$ cat src/rtl/mu_broadcast_sched_if.sv
// mu_broadcast_sched_if
// Groups the arbitration and broadcast signals of the motion-update
// broadcast scheduler.
//   src_valid / src_last / src_data / src_dst_cell : requests from the
//       NUM_SRC motion-update pipelines (source i occupies slice i)
//   src_ready   : one-hot grant back to the pipelines
//   out_data / out_data_dst_cell / out_data_valid : registered broadcast
//       bus snooped by every cell cache
// Modports:
//   master : the pipeline/cache side (drives requests, observes grant and bus)
//   slave  : the scheduler (consumes requests, drives grant and bus)
interface mu_broadcast_sched_if #(
    parameter int DATA_WIDTH    = 32,
    parameter int CELL_ID_WIDTH = 4,
    parameter int NUM_SRC       = 4
) ();
    logic [NUM_SRC-1:0]                 src_valid;
    logic [NUM_SRC-1:0]                 src_last;
    logic [NUM_SRC*3*DATA_WIDTH-1:0]    src_data;
    logic [NUM_SRC*3*CELL_ID_WIDTH-1:0] src_dst_cell;
    logic [NUM_SRC-1:0]                 src_ready;
    logic [3*DATA_WIDTH-1:0]            out_data;
    logic [3*CELL_ID_WIDTH-1:0]         out_data_dst_cell;
    logic                               out_data_valid;

    modport master (
        output src_valid, src_last, src_data, src_dst_cell,
        input  src_ready, out_data, out_data_dst_cell, out_data_valid
    );

    modport slave (
        input  src_valid, src_last, src_data, src_dst_cell,
        output src_ready, out_data, out_data_dst_cell, out_data_valid
    );
endinterface

$ cat src/rtl/mu_broadcast_sched.sv
// mu_broadcast_sched
// Sequences one motion-update pass over the double-buffered position caches.
// During BROADCAST it round-robin arbitrates the motion-update pipelines onto
// the single registered broadcast bus, keeps the cache enable high through
// FLUSH, then holds the enable low for SWAP_WAIT cycles so the caches can
// write their particle counts and swap buffers before done pulses.
// Ports:
//   clk, rst              : clock, synchronous active-high reset
//   start                 : one-cycle pulse, only honoured in IDLE
//   bus (slave modport)   : pipeline requests, one-hot grant, broadcast bus
//   motion_update_enable  : cache enable, high in BROADCAST and FLUSH
//   busy                  : high whenever not IDLE
//   done                  : one-cycle pulse at end of pass
//   broadcast_count       : particles broadcast in the current/last pass
module mu_broadcast_sched #(
    parameter int DATA_WIDTH    = 32,
    parameter int CELL_ID_WIDTH = 4,
    parameter int NUM_SRC       = 4,
    parameter int SWAP_WAIT     = 4,
    parameter int CNT_WIDTH     = 16
) (
    input  logic                 clk,
    input  logic                 rst,
    input  logic                 start,
    mu_broadcast_sched_if.slave  bus,
    output logic                 motion_update_enable,
    output logic                 busy,
    output logic                 done,
    output logic [CNT_WIDTH-1:0] broadcast_count
);
    localparam int PW    = 3 * DATA_WIDTH;
    localparam int CW    = 3 * CELL_ID_WIDTH;
    localparam int PTR_W = $clog2(NUM_SRC);
    localparam int SW_W  = $clog2(SWAP_WAIT + 1);

    typedef enum logic [2:0] {
        S_IDLE,
        S_BROADCAST,
        S_FLUSH,
        S_SETTLE,
        S_DONE
    } state_t;

    state_t               state_q, state_d;
    logic [PTR_W-1:0]     ptr_q, ptr_d;
    logic [NUM_SRC-1:0]   finished_q, finished_d;
    logic [CNT_WIDTH-1:0] count_q, count_d;
    logic [SW_W-1:0]      settle_q, settle_d;
    logic [PW-1:0]        out_data_q, out_data_d;
    logic [CW-1:0]        out_cell_q, out_cell_d;
    logic                 out_valid_q, out_valid_d;

    logic [NUM_SRC-1:0]   grant;
    logic [PTR_W-1:0]     grant_idx;
    logic                 grant_found;
    logic [PTR_W-1:0]     cand;
    int                   cand_int;

    // Round-robin search starting at the pointer; finished sources are
    // skipped so a source that has signalled last is never granted again.
    always_comb begin
        grant       = '0;
        grant_idx   = '0;
        grant_found = 1'b0;
        cand        = '0;
        cand_int    = 0;
        if (state_q == S_BROADCAST) begin
            for (int k = 0; k < NUM_SRC; k++) begin
                cand_int = int'(ptr_q) + k;
                if (cand_int >= NUM_SRC) begin
                    cand_int = cand_int - NUM_SRC;
                end
                cand = PTR_W'(cand_int);
                if (!grant_found && bus.src_valid[cand] && !finished_q[cand]) begin
                    grant_found = 1'b1;
                    grant_idx   = cand;
                    grant[cand] = 1'b1;
                end
            end
        end
    end

    always_comb begin
        state_d     = state_q;
        ptr_d       = ptr_q;
        finished_d  = finished_q;
        count_d     = count_q;
        settle_d    = settle_q;
        out_data_d  = out_data_q;
        out_cell_d  = out_cell_q;
        out_valid_d = 1'b0;
        case (state_q)
            S_IDLE: begin
                if (start) begin
                    state_d    = S_BROADCAST;
                    count_d    = '0;
                    finished_d = '0;
                    ptr_d      = '0;
                end
            end
            S_BROADCAST: begin
                // last counts even on a losing or invalid cycle
                finished_d = finished_q | bus.src_last;
                if (grant_found) begin
                    out_data_d  = bus.src_data[grant_idx*PW +: PW];
                    out_cell_d  = bus.src_dst_cell[grant_idx*CW +: CW];
                    out_valid_d = 1'b1;
                    count_d     = count_q + CNT_WIDTH'(1);
                    ptr_d       = (grant_idx == PTR_W'(NUM_SRC - 1)) ? '0
                                                                     : grant_idx + PTR_W'(1);
                end
                if (&finished_d) begin
                    state_d = S_FLUSH;
                end
            end
            S_FLUSH: begin
                settle_d = SW_W'(SWAP_WAIT - 1);
                state_d  = S_SETTLE;
            end
            S_SETTLE: begin
                if (settle_q == '0) begin
                    state_d = S_DONE;
                end else begin
                    settle_d = settle_q - SW_W'(1);
                end
            end
            S_DONE: begin
                state_d = S_IDLE;
            end
            default: begin
                state_d = S_IDLE;
            end
        endcase
    end

    always_ff @(posedge clk) begin
        if (rst) begin
            state_q     <= S_IDLE;
            ptr_q       <= '0;
            finished_q  <= '0;
            count_q     <= '0;
            settle_q    <= '0;
            out_data_q  <= '0;
            out_cell_q  <= '0;
            out_valid_q <= 1'b0;
        end else begin
            state_q     <= state_d;
            ptr_q       <= ptr_d;
            finished_q  <= finished_d;
            count_q     <= count_d;
            settle_q    <= settle_d;
            out_data_q  <= out_data_d;
            out_cell_q  <= out_cell_d;
            out_valid_q <= out_valid_d;
        end
    end

    assign bus.src_ready         = grant;
    assign bus.out_data          = out_data_q;
    assign bus.out_data_dst_cell = out_cell_q;
    assign bus.out_data_valid    = out_valid_q;
    assign motion_update_enable  = (state_q == S_BROADCAST) || (state_q == S_FLUSH);
    assign busy                  = (state_q != S_IDLE);
    assign done                  = (state_q == S_DONE);
    assign broadcast_count       = count_q;
endmodule

$ cat src/flat_wrapper.sv
// flat-port wrapper written by rule: the top's interface ports become plain ports
module mu_broadcast_sched_flat 
#(
    parameter int DATA_WIDTH    = 32,
    parameter int CELL_ID_WIDTH = 4,
    parameter int NUM_SRC       = 4,
    parameter int SWAP_WAIT     = 4,
    parameter int CNT_WIDTH     = 16
)
  (clk, rst, start, motion_update_enable, busy, done, broadcast_count, bus_src_valid, bus_src_last, bus_src_data, bus_src_dst_cell, bus_src_ready, bus_out_data, bus_out_data_dst_cell, bus_out_data_valid);
  mu_broadcast_sched_if #(.DATA_WIDTH(DATA_WIDTH), .CELL_ID_WIDTH(CELL_ID_WIDTH), .NUM_SRC(NUM_SRC)) bus_i ();
  input  logic clk;
  input  logic rst;
  input  logic start;
  output logic motion_update_enable;
  output logic busy;
  output logic done;
  output logic [CNT_WIDTH-1:0] broadcast_count;
  input wire logic [$bits(bus_i.src_valid)-1:0] bus_src_valid;
  input wire logic [$bits(bus_i.src_last)-1:0] bus_src_last;
  input wire logic [$bits(bus_i.src_data)-1:0] bus_src_data;
  input wire logic [$bits(bus_i.src_dst_cell)-1:0] bus_src_dst_cell;
  output wire logic [$bits(bus_i.src_ready)-1:0] bus_src_ready;
  output wire logic [$bits(bus_i.out_data)-1:0] bus_out_data;
  output wire logic [$bits(bus_i.out_data_dst_cell)-1:0] bus_out_data_dst_cell;
  output wire logic [$bits(bus_i.out_data_valid)-1:0] bus_out_data_valid;
  assign bus_i.src_valid = bus_src_valid;
  assign bus_i.src_last = bus_src_last;
  assign bus_i.src_data = bus_src_data;
  assign bus_i.src_dst_cell = bus_src_dst_cell;
  assign bus_src_ready = bus_i.src_ready;
  assign bus_out_data = bus_i.out_data;
  assign bus_out_data_dst_cell = bus_i.out_data_dst_cell;
  assign bus_out_data_valid = bus_i.out_data_valid;
  mu_broadcast_sched #(.DATA_WIDTH(DATA_WIDTH), .CELL_ID_WIDTH(CELL_ID_WIDTH), .NUM_SRC(NUM_SRC), .SWAP_WAIT(SWAP_WAIT), .CNT_WIDTH(CNT_WIDTH)) u_core (.clk(clk), .rst(rst), .start(start), .bus(bus_i), .motion_update_enable(motion_update_enable), .busy(busy), .done(done), .broadcast_count(broadcast_count));
endmodule
$ cat config.mk
export PLATFORM = asap7
export DESIGN_NAME = mu_broadcast_sched_flat
export DESIGN_NICKNAME = d
export VERILOG_FILES = /design/src/rtl/mu_broadcast_sched_if.sv /design/src/rtl/mu_broadcast_sched.sv /design/src/flat_wrapper.sv
export SDC_FILE = /design/constraint.sdc
export NUM_CORES = 1
export LEC_CHECK = 0
export BUFFER_PORTS_ARGS = -buffer_cell BUFx2_ASAP7_75t_R
export CAP_MARGIN = 30
export CORE_AREA = 1 1 18.7 18.9
export CORNER = TC
export CTS_CLUSTER_DIAMETER = 50
export DETAILED_ROUTE_END_ITERATION = 12
export DIE_AREA = 0 0 19.7 19.9
export HOLD_SLACK_MARGIN = 15.0
export MAX_ROUTING_LAYER = M5
export PLACE_DENSITY = 0.73
export SLEW_MARGIN = 10
export SYNTH_ARGS = -nofsm -noshare
export SYNTH_HDL_FRONTEND = slang
export SYNTH_SLANG_ARGS = --single-unit
$ cat constraint.sdc
# times in ps, capacitances in fF
create_clock -name clk -period 500 [get_ports clk]
set_input_delay 125 -clock clk [delete_from_list [all_inputs] [get_ports clk]]
set_output_delay 125 -clock clk [all_outputs]
set_load 3 [all_outputs]
# [Word level (Yosys, flattened, before mapping)]
# Index checks and enable logic that the tools add are counted.
[word_totals] elab_cells=149 reg_bits=137 output_inout_bits=132 input_bits=443
[op_classes] reduce_logical=31 order_cmp=12 n_bitwise=5 n_addsub=10 n_mux=69 eq_ne=10 shifts=2 mul=2
[op_table] operator="$shiftx A384 B10 Y96" count=1
[op_table] operator="$shiftx A48 B7 Y12" count=1
[op_table] operator="$mux W4" count=9
[op_table] operator="$mux W16" count=2
[op_table] operator="$mux W2" count=16
[op_table] operator="$pmux W16 S2" count=1
[op_table] operator="$mux W1" count=21
[op_table] operator="$add A16 B1 Y16 const B" count=1
[op_table] operator="$bmux W1 S2" count=8
[op_table] operator="$or A4 B4 Y4" count=4
[op_table] operator="$lt A2 B3 Y1 const B" count=4
[op_table] operator="$mux W3" count=4
[op_table] operator="$pmux W3 S4" count=1
[op_table] operator="$logic_and A1 B1 Y1" count=11
[op_table] operator="$ge A3 B3 Y1 const B" count=3
[op_table] operator="$demux W1 S2" count=4
[op_table] operator="$ge A2 B1 Y1 const B" count=4
[op_table] operator="$mul A2 B2 Y4 const B" count=2
[op_table] operator="$pmux W4 S2" count=1
[op_table] operator="$sub A2 B1 Y2 const B" count=4
[op_table] operator="$logic_not A1 Y1" count=7
[op_table] operator="$add A2 B2 Y3 const B" count=2
[op_table] operator="$eq A3 B2 Y1 const B" count=2
[op_table] operator="$logic_not A3 Y1" count=2
[op_table] operator="other kinds (19)" count=26

# [Depth between registers and ports, before layout]
# Gate-level depths: netlist of run 1.
[logic_depth] word_depth=28 ltp_mapped=10 mapped_depth_nobuf=7

# [Worst setup path after synthesis of run 1]
# Ideal clock, no wire load.
[synth_path] path_type="in2out" startpoint="input port bus_src_valid[2]" endpoint="output port bus_src_ready[1]" stages=7 slack_ps=37.9 arrival_ps=337.1 required_ps=375.0 n_path_buf=1 cell_sequence="AND2x2 > AO21x1 > AO32x1 > AO22x2 > OR3x1 > BUFx3 > INVx1"
[synth_between] elab_chain_cells=20 elab_cells_between_ends=35 cone_classes="22 x mux; 3 x bitwise; 10 x reduce/logical"
[synth_rtl] element="start: declaration" line="flat_wrapper.sv:19" source="input wire logic [$bits(bus_i.src_valid)-1:0] bus_src_valid;"
[synth_rtl] element="$bmux W1 S2" line="mu_broadcast_sched.sv:74" source="if (!grant_found && bus.src_valid[cand] && !finished_q[cand]) begin"
[synth_rtl] element="$mux W1 (implied by the code)" line="mu_broadcast_sched.sv:74"
[synth_rtl] element="$logic_and A1 B1 Y1" line="mu_broadcast_sched.sv:74"
[synth_rtl] element="$mux W1" line="mu_broadcast_sched.sv:74"
[synth_rtl] element="$mux W1" line="mu_broadcast_sched.sv:67" source="if (state_q == S_BROADCAST) begin"
[synth_rtl] element="$logic_not A1 Y1" line="mu_broadcast_sched.sv:74"
[synth_rtl] element="$logic_and A1 B1 Y1 (2 in a row)" line="mu_broadcast_sched.sv:74"
[synth_rtl] element="$mux W1" line="mu_broadcast_sched.sv:74"
[synth_rtl] element="$mux W1" line="mu_broadcast_sched.sv:67"
[synth_rtl] element="$logic_not A1 Y1" line="mu_broadcast_sched.sv:74"
[synth_rtl] element="$logic_and A1 B1 Y1 (2 in a row)" line="mu_broadcast_sched.sv:74"
[synth_rtl] element="$mux W1" line="mu_broadcast_sched.sv:74"
[synth_rtl] element="$mux W1" line="mu_broadcast_sched.sv:67"
[synth_rtl] element="$logic_not A1 Y1" line="mu_broadcast_sched.sv:74"
[synth_rtl] element="$logic_and A1 B1 Y1 (2 in a row)" line="mu_broadcast_sched.sv:74"
[synth_rtl] element="$mux W4 *" line="mu_broadcast_sched.sv:74"
[synth_rtl] element="$mux W4 *" line="mu_broadcast_sched.sv:67"
[synth_rtl] element="end: declaration" line="flat_wrapper.sv:23" source="output wire logic [$bits(bus_i.src_ready)-1:0] bus_src_ready;"
# Mark *: on every way between the ends. The rest lies on a longest branch, timed or not. The select of a mux whose other input is x is not followed.

# [Worst setup path in the final report of run 1]
[layout_path] startpoint="register u_core.ptr_q[0]" endpoint="output port bus_src_ready[1]"
[layout_between] elab_chain_cells=24 elab_cells_between_ends=86 cone_classes="7 x add/sub; 12 x order compare; 46 x mux; 3 x bitwise; 18 x reduce/logical"
[layout_rtl] element="start: declaration" line="mu_broadcast_sched.sv:45" source="logic [PTR_W-1:0] ptr_q, ptr_d;"
[layout_rtl] element="start signal: assignment" line="mu_broadcast_sched.sv:148" source="ptr_q <= ptr_d;"
[layout_rtl] element="parallel branches: the longest is 22 deep, another holds $add A2 B1 Y3"
[layout_rtl] element="$mux W4 *" line="mu_broadcast_sched.sv:74"
[layout_rtl] element="$mux W4 *" line="mu_broadcast_sched.sv:67"
# Every way passes the cells marked *. The select of a mux whose other input is x is not followed.

==> metrics.txt, run 1 <==
largest net degree at the start of global routing 99; Cell Pwr Density 6840 nW/um2; crit path max-delay cell type DFFHQNx2; Final Max Tran Viols 0; clk_skew 6.98 ps; Async S/R FF share, synth 0; Mean Syn Cell Area 0.119 um2; share of layout cells above drive strength 1 0.497; clock-pin slew on the worst setup and hold paths 20 ps; # diodes 0; die width 19.7 um; DP HPWL 3600 um; Leak Pwr 157 nW; flop2flop setup slack 93 ps; Clock Latency Late Sink 85 ps; Layout area overhead 35.7%; vias in the first global route 12,300; Post-Synthesis Cells 1,087; # H-tree levels 4; Worst-Margin Slew 233 ps; Worst EP arrival 362 ps; Worst Hold Class flop to flop; FF-to-FF path depth 8; Post-Place Worst Slack 44.6 ps; Final min period 487 ps; Hold EP u_core.finished_q[2]$_SDFFE_PP0P_; fin area 176 um2; IO Count 575; drt drc 0; Reg2Reg Launch Point u_core.ptr_q[0]$_SDFFE_PP0P_; Hold Vio Cnt, Final 0; DR vias 13,600; status finished clean; Seq pwr share 0.338; Die Y 19.9 um; most used flip-flop cell after synthesis DFFHQNx1; Achievable Freq 2050 MHz; peak supply drop 0.00238 V; hold depth 1; total chip power 1.20 mW; clock power share 0.287; final core occ 0.558; Initial DRC Count 528; combinational share of power 0.375; Setup crit start kind flop; crit share post-route 0.975; Sum Neg Setup Slack 0 ps; Starting Density 0.411; Clock Path Buffers 2; gr usage total 0.180; YS warnings 1; post-route ant nets 0; WL/cell 2.73 um; Slew HR 0.273; internal power 782 uW; Core Footprint 315 um2; Non-Filler Instances 1,735; hold path start u_core.finished_q[2]$_SDFFE_PP0P_; fin nets 2,033; r2r endpoint u_core.bus.out_data[40]$_SDFFE_PP0P_; Net Count, Synth 1,530; via-per-instance ratio 7.82; Post-Syn Area 129 um2; Switching Fraction 0.349; RD Place Congestion 0.677; max-cap viol count 0; Crit Path Class flop to output pin; final hold slack 61.4 ps; first-pass GRT wire length 6840 um; Largest stage delay, worst path 81 ps; sequential fraction of the synthesis area 0.309; RSZ-0062 raised after global routing no; root buffer cell BUFx4; DIE AREA 392 um2; placed instance count 1,703; PortBufs 574; CTS tree built; final global-route overflow total 0; CP cell instances AND3x2 -> AO21x1 -> AO32x1 -> AO22x2 -> OR3x1 -> INVx1 -> BUFx2; endpoints failing setup 0; final worst slack 12.6 ps; total detailed-routing wirelength 4730 um; crit path max fanout 10; Core Rows 66; Cell variety after synth 36; Sw Pwr 419 uW; synthesized flop and latch total 137; CTS sink count 137; first-pass iteration count of the detailed router 7; CTS buffer count 17; placed cell areas 169 um2; Critical Path End Type output pin; CP required 375 ps
[power by group through the flow]
stage                     logic (mW)  clock network (mW)  registers, mW
after floorplan                0.326                   0          0.412
after global placement         0.444                   0          0.417
after detailed placement       0.448                   0          0.417
after CTS                      0.448               0.346          0.406
after global routing           0.467               0.358          0.407
final                          0.450               0.344          0.406
[per-layer routing]
layer	wire [um]	track usage	vias to the layer above
M2	1560	0.291	6860
M5	428	0.0682	0
M1	-	-	5046
M7	0	-	-
M4	774	0.0752	324
M6	0	-	0
M3	1970	0.250	1337
[layout make-up]
class                           count  area (um2)
Fill cell                        1737         139
Inverter                          146        6.40
Multi-Input combinational cell    690        74.6
Clock buffer                       20        4.13
Sequential cell                   137        40.0
Tap cell                          132        3.85
Clock inverter                     12        2.07
Timing Repair Buffer              598        44.5
[registers in the layout, indices dropped and copies added (netlist names)]
signal,flops
u_core.bus.out_data_valid,1
u_core.finished_q,4
u_core.bus.out_data_dst_cell,12
u_core.settle_q,3
u_core.ptr_q,2
u_core.state_q,3
u_core.bus.out_data,96
u_core.broadcast_count,16
[cell usage after synthesis, drive strengths merged, types with 5 or more instances]
cell type | number | area (um2)
NAND2 | 16 | 1.40
OA22 | 40 | 5.83
OA21 | 5 | 0.510
AND3 | 134 | 11.7
AO32 | 65 | 7.58
NOR2 | 49 | 4.29
DFFHQN | 137 | 39.9
OA211 | 5 | 0.583
OR3 | 17 | 1.49
BUF | 114 | 8.41
AO222 | 45 | 7.87
OR4 | 7 | 0.714
AOI21 | 11 | 1.28
AO21 | 148 | 12.9
AO221 | 65 | 9.48
AND2 | 55 | 4.87
INV | 146 | 6.40
[cell usage in the layout, fill, tap and decap left out, types with 8 or more instances in the layout]
cell | synthesis | routed
AND3x1 | 133 | 133
OR3x1 | 17 | 17
BUFx2 | 109 | 574
INVx1 | 145 | 145
BUFx6f | 0 | 8
AND2x2 | 54 | 54
AOI21x1 | 11 | 11
OA22x2 | 40 | 40
AO21x1 | 148 | 148
AO222x2 | 45 | 45
NAND2x1 | 16 | 16
AO32x1 | 65 | 65
BUFx3 | 4 | 15
BUFx10 | 0 | 18
NOR2x1 | 49 | 48
AO221x1 | 65 | 65
DFFHQNx1 | 137 | 136
[critical path, delay by kind of cell, from the launching register on]
family                 cells  cell delay [ps]
AOI/OAI and AO/OA          3               96
buffers and inverters      2               34
DFF                        1               81
and+or+nand+nor            2               67
[how the worst max path moves through the flow]
stage	from	slack, ps	endpoint
after floorplan	bus_src_valid[2]	38	bus_src_ready[1]
after global placement	bus_src_valid[3]	46	bus_src_ready[1]
after detailed placement	bus_src_valid[3]	45	bus_src_ready[1]
after CTS	u_core.state_q[1]$_SDFFE_PP0P_	6	bus_src_ready[2]
after global routing	u_core.ptr_q[0]$_SDFFE_PP0P_	0.2	bus_src_ready[1]
final	u_core.ptr_q[0]$_SDFFE_PP0P_	13	bus_src_ready[1]
[cells by family (layout without fill, tap and decap cells)]
logic type / after synthesis / in the layout / synth area share
AND/OR/NAND/NOR: 284 / 284 / 0.194
buffers and inverters: 260 / 776 / 0.115
flip-flops: 137 / 137 / 0.309
XOR/XNOR: 4 / 4 / 0.00496
AO/OA/AOI/OAI: 402 / 402 / 0.378
[what timing repair did]
action / in CTS / in global routing
resized for setup: 1 / 1
hold buffers: 0 / 0
setup endpoints to repair: 1 / 2
setup buffers: 0 / 0
Power figures use the tool's default switching activity.
==> run 2: changes to the inputs <==
==> constraint.sdc (replaced) <==
# times in ps, capacitances in fF
create_clock -name clk -period 475 [get_ports clk]
set_input_delay 118.75 -clock clk [delete_from_list [all_inputs] [get_ports clk]]
set_output_delay 118.75 -clock clk [all_outputs]
set_load 3 [all_outputs]
==> metrics.txt, run 2 (synthesized netlist as in run 1, its figures left out) <==
status finished clean; drt drc 0; CP required 356 ps; Sw Pwr 432 uW; Worst-Margin Slew 237 ps; commonest non-fill, non-tap cell in the layout BUFx2; crit share post-route 0.997; DP HPWL 3560 um; total chip power 1.32 mW; gr usage total 0.179; largest net degree at the start of global routing 91; final global-route overflow total 0; Layout area overhead 36.6%; crit path max fanout 6; Achievable Freq 2110 MHz; hold depth 1; DIE AREA 392 um2; Largest register FFs 96; post-route ant nets 0; total detailed-routing wirelength 4700 um; Cell Pwr Density 7490 nW/um2; clock-pin slew on the worst setup and hold paths 19 ps; peak supply drop 0.00373 V; Crit Path Class flop to output pin; Initial DRC Count 550; vias in the first global route 12,500; Final min period 473 ps; CTS buffer count 17; placed cell areas 170 um2; combinational share of power 0.360; Hold EP u_core.finished_q[2]$_SDFFE_PP0P_; Worst Hold Class flop to flop; RD Place Congestion 0.675; root buffer cell BUFx4; DR vias 13,400; first-pass iteration count of the detailed router 5; Switching Fraction 0.327; Starting Density 0.411; CTS sink count 137; CTS tree built; die width 19.7 um; Clock Latency Late Sink 86 ps; flop2flop setup slack 49 ps; fin area 177 um2; via-per-instance ratio 7.73; hold path start u_core.finished_q[2]$_SDFFE_PP0P_; most frequent cells in the layout BUFx2 (574), AO21x1 (148), INVx1 (145), DFFHQNx1 (135), AND3x1 (133); internal power 891 uW; Slew HR 0.258; RSZ-0062 raised after global routing yes; first-pass GRT wire length 6770 um; Filler cells 1,756; Final Max Tran Viols 0; IO Count 575; share of layout cells above drive strength 1 0.499; FF-to-FF path depth 6; Post-CTS Hold Fix Bufs 0; # diodes 0; # H-tree levels 4; Setup crit start kind flop; PortBufs 574; clk_skew 6.70 ps; Die Y 19.9 um; max-cap viol count 0; Hold Vio Cnt, Final 0; endpoints failing setup 0; r2r endpoint u_core.bus.out_data_dst_cell[8]$_SDFFE_PP0P_; Clock Path Buffers 2; Core Rows 66; Seq pwr share 0.323; Worst EP arrival 355 ps; Leak Pwr 161 nW; clock power share 0.317; WL/cell 2.70 um; fin nets 2,036; Reg2Reg Launch Point u_core.state_q[0]$_SDFFE_PP0P_; Critical Path End Type output pin; Core Footprint 315 um2
-- run 2: stage by stage --
step / util / hold WS (ps) / cells / setup slack (ps) / TNS, ps
2_1_floorplan: - / 56.8 / 1087 / 25.4 / 0
3_3_place_gp: 0.539 / 60.0 / 1702 / 25.5 / 0
3_5_place_dp: 0.540 / 62.2 / 1703 / 22.0 / 0
4_1_cts: 0.561 / 62.2 / 1736 / 0.508 / 0
5_1_grt: 0.562 / 64.2 / 1738 / -8.71 / -8.71
6_report: 0.562 / 63.1 / 1738 / 1.55 / 0
-- run 2: how the worst max path moves through the flow --
stage	cells after the start	slack (ps)	end	from
after floorplan	7	25	bus_src_ready[1]	bus_src_valid[2]
after global placement	9	25	u_core.bus.out_data[45]$_SDFFE_PP0P_	bus_src_valid[3]
after detailed placement	10	22	u_core.bus.out_data[90]$_SDFFE_PP0P_	bus_src_valid[3]
after CTS	7	0.5	bus_src_ready[1]	u_core.ptr_q[0]$_SDFFE_PP0P_
after global routing	7	-9	bus_src_ready[1]	u_core.ptr_q[0]$_SDFFE_PP0P_
final	7	2	bus_src_ready[1]	u_core.ptr_q[0]$_SDFFE_PP0P_
-- run 2: routing by layer --
layer	up-vias	wire length, um	track usage
M1	5052	-	-
M2	6677	1520	0.290
M3	1383	1930	0.245
M4	318	834	0.0795
M5	0	413	0.0683
M6	0	0	-
M7	-	0	-
-- run 2: what timing repair did --
item / 4_1_cts / 5_1_grt
setup buffers: 1 / 2
resized for setup: 3 / 3
setup endpoints to repair: 1 / 2
-- run 2: cell type report --
cell class / instances / area (um2) / area share
clock buffers: 24 / 5.64 / 0.0319
clock inverters: 8 / 0.744 / 0.00421
inverters: 146 / 6.40 / 0.0362
multi-input cells: 690 / 74.6 / 0.422
flip-flops and latches: 137 / 40.0 / 0.226
well taps: 132 / 3.85 / 0.0218
repair buffers: 601 / 45.4 / 0.257
-- run 2: power by group through the flow --
| stage | Combinational [mW] | Clock, mW | Sequential [mW] |
|---|---|---|---|
| finish | 0.476 | 0.419 | 0.428 |
| global route | 0.494 | 0.431 | 0.429 |
| CTS | 0.473 | 0.421 | 0.428 |
| detailed placement | 0.471 | 0 | 0.439 |
| global placement | 0.467 | 0 | 0.439 |
| floorplan | 0.343 | 0 | 0.434 |
-- run 2: critical path, stage by stage (launching register included) --
cell and delay, ps:
DFFHQNx2 76, AND3x2 32, AO21x1 27, AO32x1 36, AO22x2 32, OR3x1 33, INVx1 10, BUFx2 24
==> run 3: changes to the inputs <==
--- a/config.mk
+++ b/config.mk
@@ -15,6 +15,7 @@
 export HOLD_SLACK_MARGIN = 15.0
 export MAX_ROUTING_LAYER = M5
 export PLACE_DENSITY = 0.73
+export SETUP_SLACK_MARGIN = 30.0
 export SLEW_MARGIN = 10
 export SYNTH_ARGS = -nofsm -noshare
 export SYNTH_HDL_FRONTEND = slang
==> metrics.txt, run 3 (synthesized netlist as in run 1, its figures left out) <==
Largest stage delay, worst path 73 ps; vias in the first global route 12,700; endpoints failing setup 2; Final Max Tran Viols 0; first-pass GRT wire length 6890 um; die width 19.7 um; Cell Pwr Density 7360 nW/um2; fin nets 2,044; Starting Density 0.411; post-route ant nets 0; Crit Path Class flop to output pin; Seq pwr share 0.329; Post-CTS Hold Fix Bufs 0; crit path max fanout 5; Worst EP arrival 358 ps; Die Y 19.9 um; first-pass iteration count of the detailed router 7; Switching Fraction 0.333; Initial DRC Count 502; Leak Pwr 161 nW; DIE AREA 392 um2; DRT M2 WL 1590 um; commonest non-fill, non-tap cell in the layout BUFx2; DP HPWL 3610 um; Clock Latency Late Sink 85 ps; gr usage total 0.183; combinational share of power 0.373; CTS sink count 137; # H-tree levels 4; CTS tree built; Worst Hold Class flop to flop; Hold Vio Cnt, Final 0; Core Rows 66; total detailed-routing wirelength 4750 um; final global-route overflow total 0; DR WL M3 1970 um; failing checks setup timing; Critical Path End Type output pin; fin area 177 um2; final worst slack -1.34 ps; internal power 868 uW; WL/cell 2.72 um; RSZ-0062 raised after global routing yes; most frequent cells in the layout BUFx2 (573), AO21x1 (148), INVx1 (144), AND3x1 (133), DFFHQNx1 (133); share of layout cells above drive strength 1 0.505; via-per-instance ratio 7.85; peak supply drop 0.00265 V; Worst-Margin Slew 215 ps; clock-pin slew on the worst setup and hold paths 16 ps; Clock Path Buffers 2; Achievable Freq 2100 MHz; largest net degree at the start of global routing 93; clk_skew 5.68 ps; final hold slack 61.7 ps; CTS buffer count 17; Final min period 476 ps; root buffer cell BUFx4; CP required 356 ps; DR WL M4 755 um; RD Place Congestion 0.676; crit share post-route 1.00; Post-Place Worst Slack 23.8 ps; Slew HR 0.327; PortBufs 574; # diodes 0; Sw Pwr 434 uW; clock power share 0.298; Layout area overhead 36.7%; CP cell instances BUFx6f -> AND3x1 -> AO21x1 -> OA31x2 -> AO22x2 -> OR3x1 -> INVx2 -> BUFx3; max-cap viol count 0; Core Footprint 315 um2; Largest register FFs 96; Setup crit start kind flop; crit path max-delay cell type DFFHQNx2; status finished with violations; DR vias 13,700; placed cell areas 170 um2; drt drc 0; IO Count 575
## run 3: per-layer routing
metal / part of all wire / global-route usage / up-vias
M2: 0.33 / 0.302 / 6926
M5: 0.091 / 0.0709 / 0
M3: 0.41 / 0.250 / 1392
M7: 0 / - / -
M4: 0.16 / 0.0713 / 328
M1: - / - / 5068
M6: 0 / - / 0
## run 3: critical path, delay by kind of cell (launching register included)
family	cells	cell delay [ps]
AOI/OAI and AO/OA	3	87
buffers and inverters	3	57
DFF	1	73
and+or+nand+nor	2	53
## run 3: path summary, 6_finish.rpt
path	startpoint	to	slack [ps]	depth (start not counted)
worst max register to register	u_core.ptr_q[0]$_SDFFE_PP0P_	u_core.bus.out_data[34]$_SDFFE_PP0P_	70	9
worst min-delay path	u_core.finished_q[2]$_SDFFE_PP0P_	u_core.finished_q[2]$_SDFFE_PP0P_	62	1
worst min register to register	u_core.finished_q[2]$_SDFFE_PP0P_	u_core.finished_q[2]$_SDFFE_PP0P_	62	1
worst max-delay path	u_core.ptr_q[0]$_SDFFE_PP0P_	bus_src_ready[1]	-1	8
## run 3: stage by stage
stage	setup TNS, ps	power, mW	utilization	instances
2_1_floorplan	0	0.777	-	1087
3_3_place_gp	0	0.911	0.540	1707
3_5_place_dp	0	0.914	0.540	1707
4_1_cts	-4.47	1.30	0.561	1744
5_1_grt	-26.4	1.34	0.562	1746
6_report	-2.41	1.30	0.562	1746
## run 3: timing repair
| item | in CTS | in global routing |
|---|---|---|
| setup buffers | 5 | 2 |
| setup endpoints to repair | 4 | 4 |
| resized for setup | 12 | 1 |
| gates cloned | 0 | 0 |
| pin swaps | 3 | 5 |
## run 3: power by group through the flow
stage          clock network [mW]  logic [mW]  registers, mW
2_1_floorplan                   0       0.343          0.434
3_3_place_gp                    0       0.472          0.439
3_5_place_dp                    0       0.475          0.439
4_1_cts                     0.391       0.481          0.428
5_1_grt                     0.402       0.504          0.429
6_report                    0.388       0.485          0.428
## run 3: area by class of cell
cell class | count | area, um2
repair buffers | 609 | 45.8
well taps | 132 | 3.85
fillers | 1738 | 138
flip-flops and latches | 137 | 40.0
multi-input cells | 690 | 74.9
clock inverters | 10 | 0.904
clock buffers | 22 | 4.96
inverters | 146 | 6.42
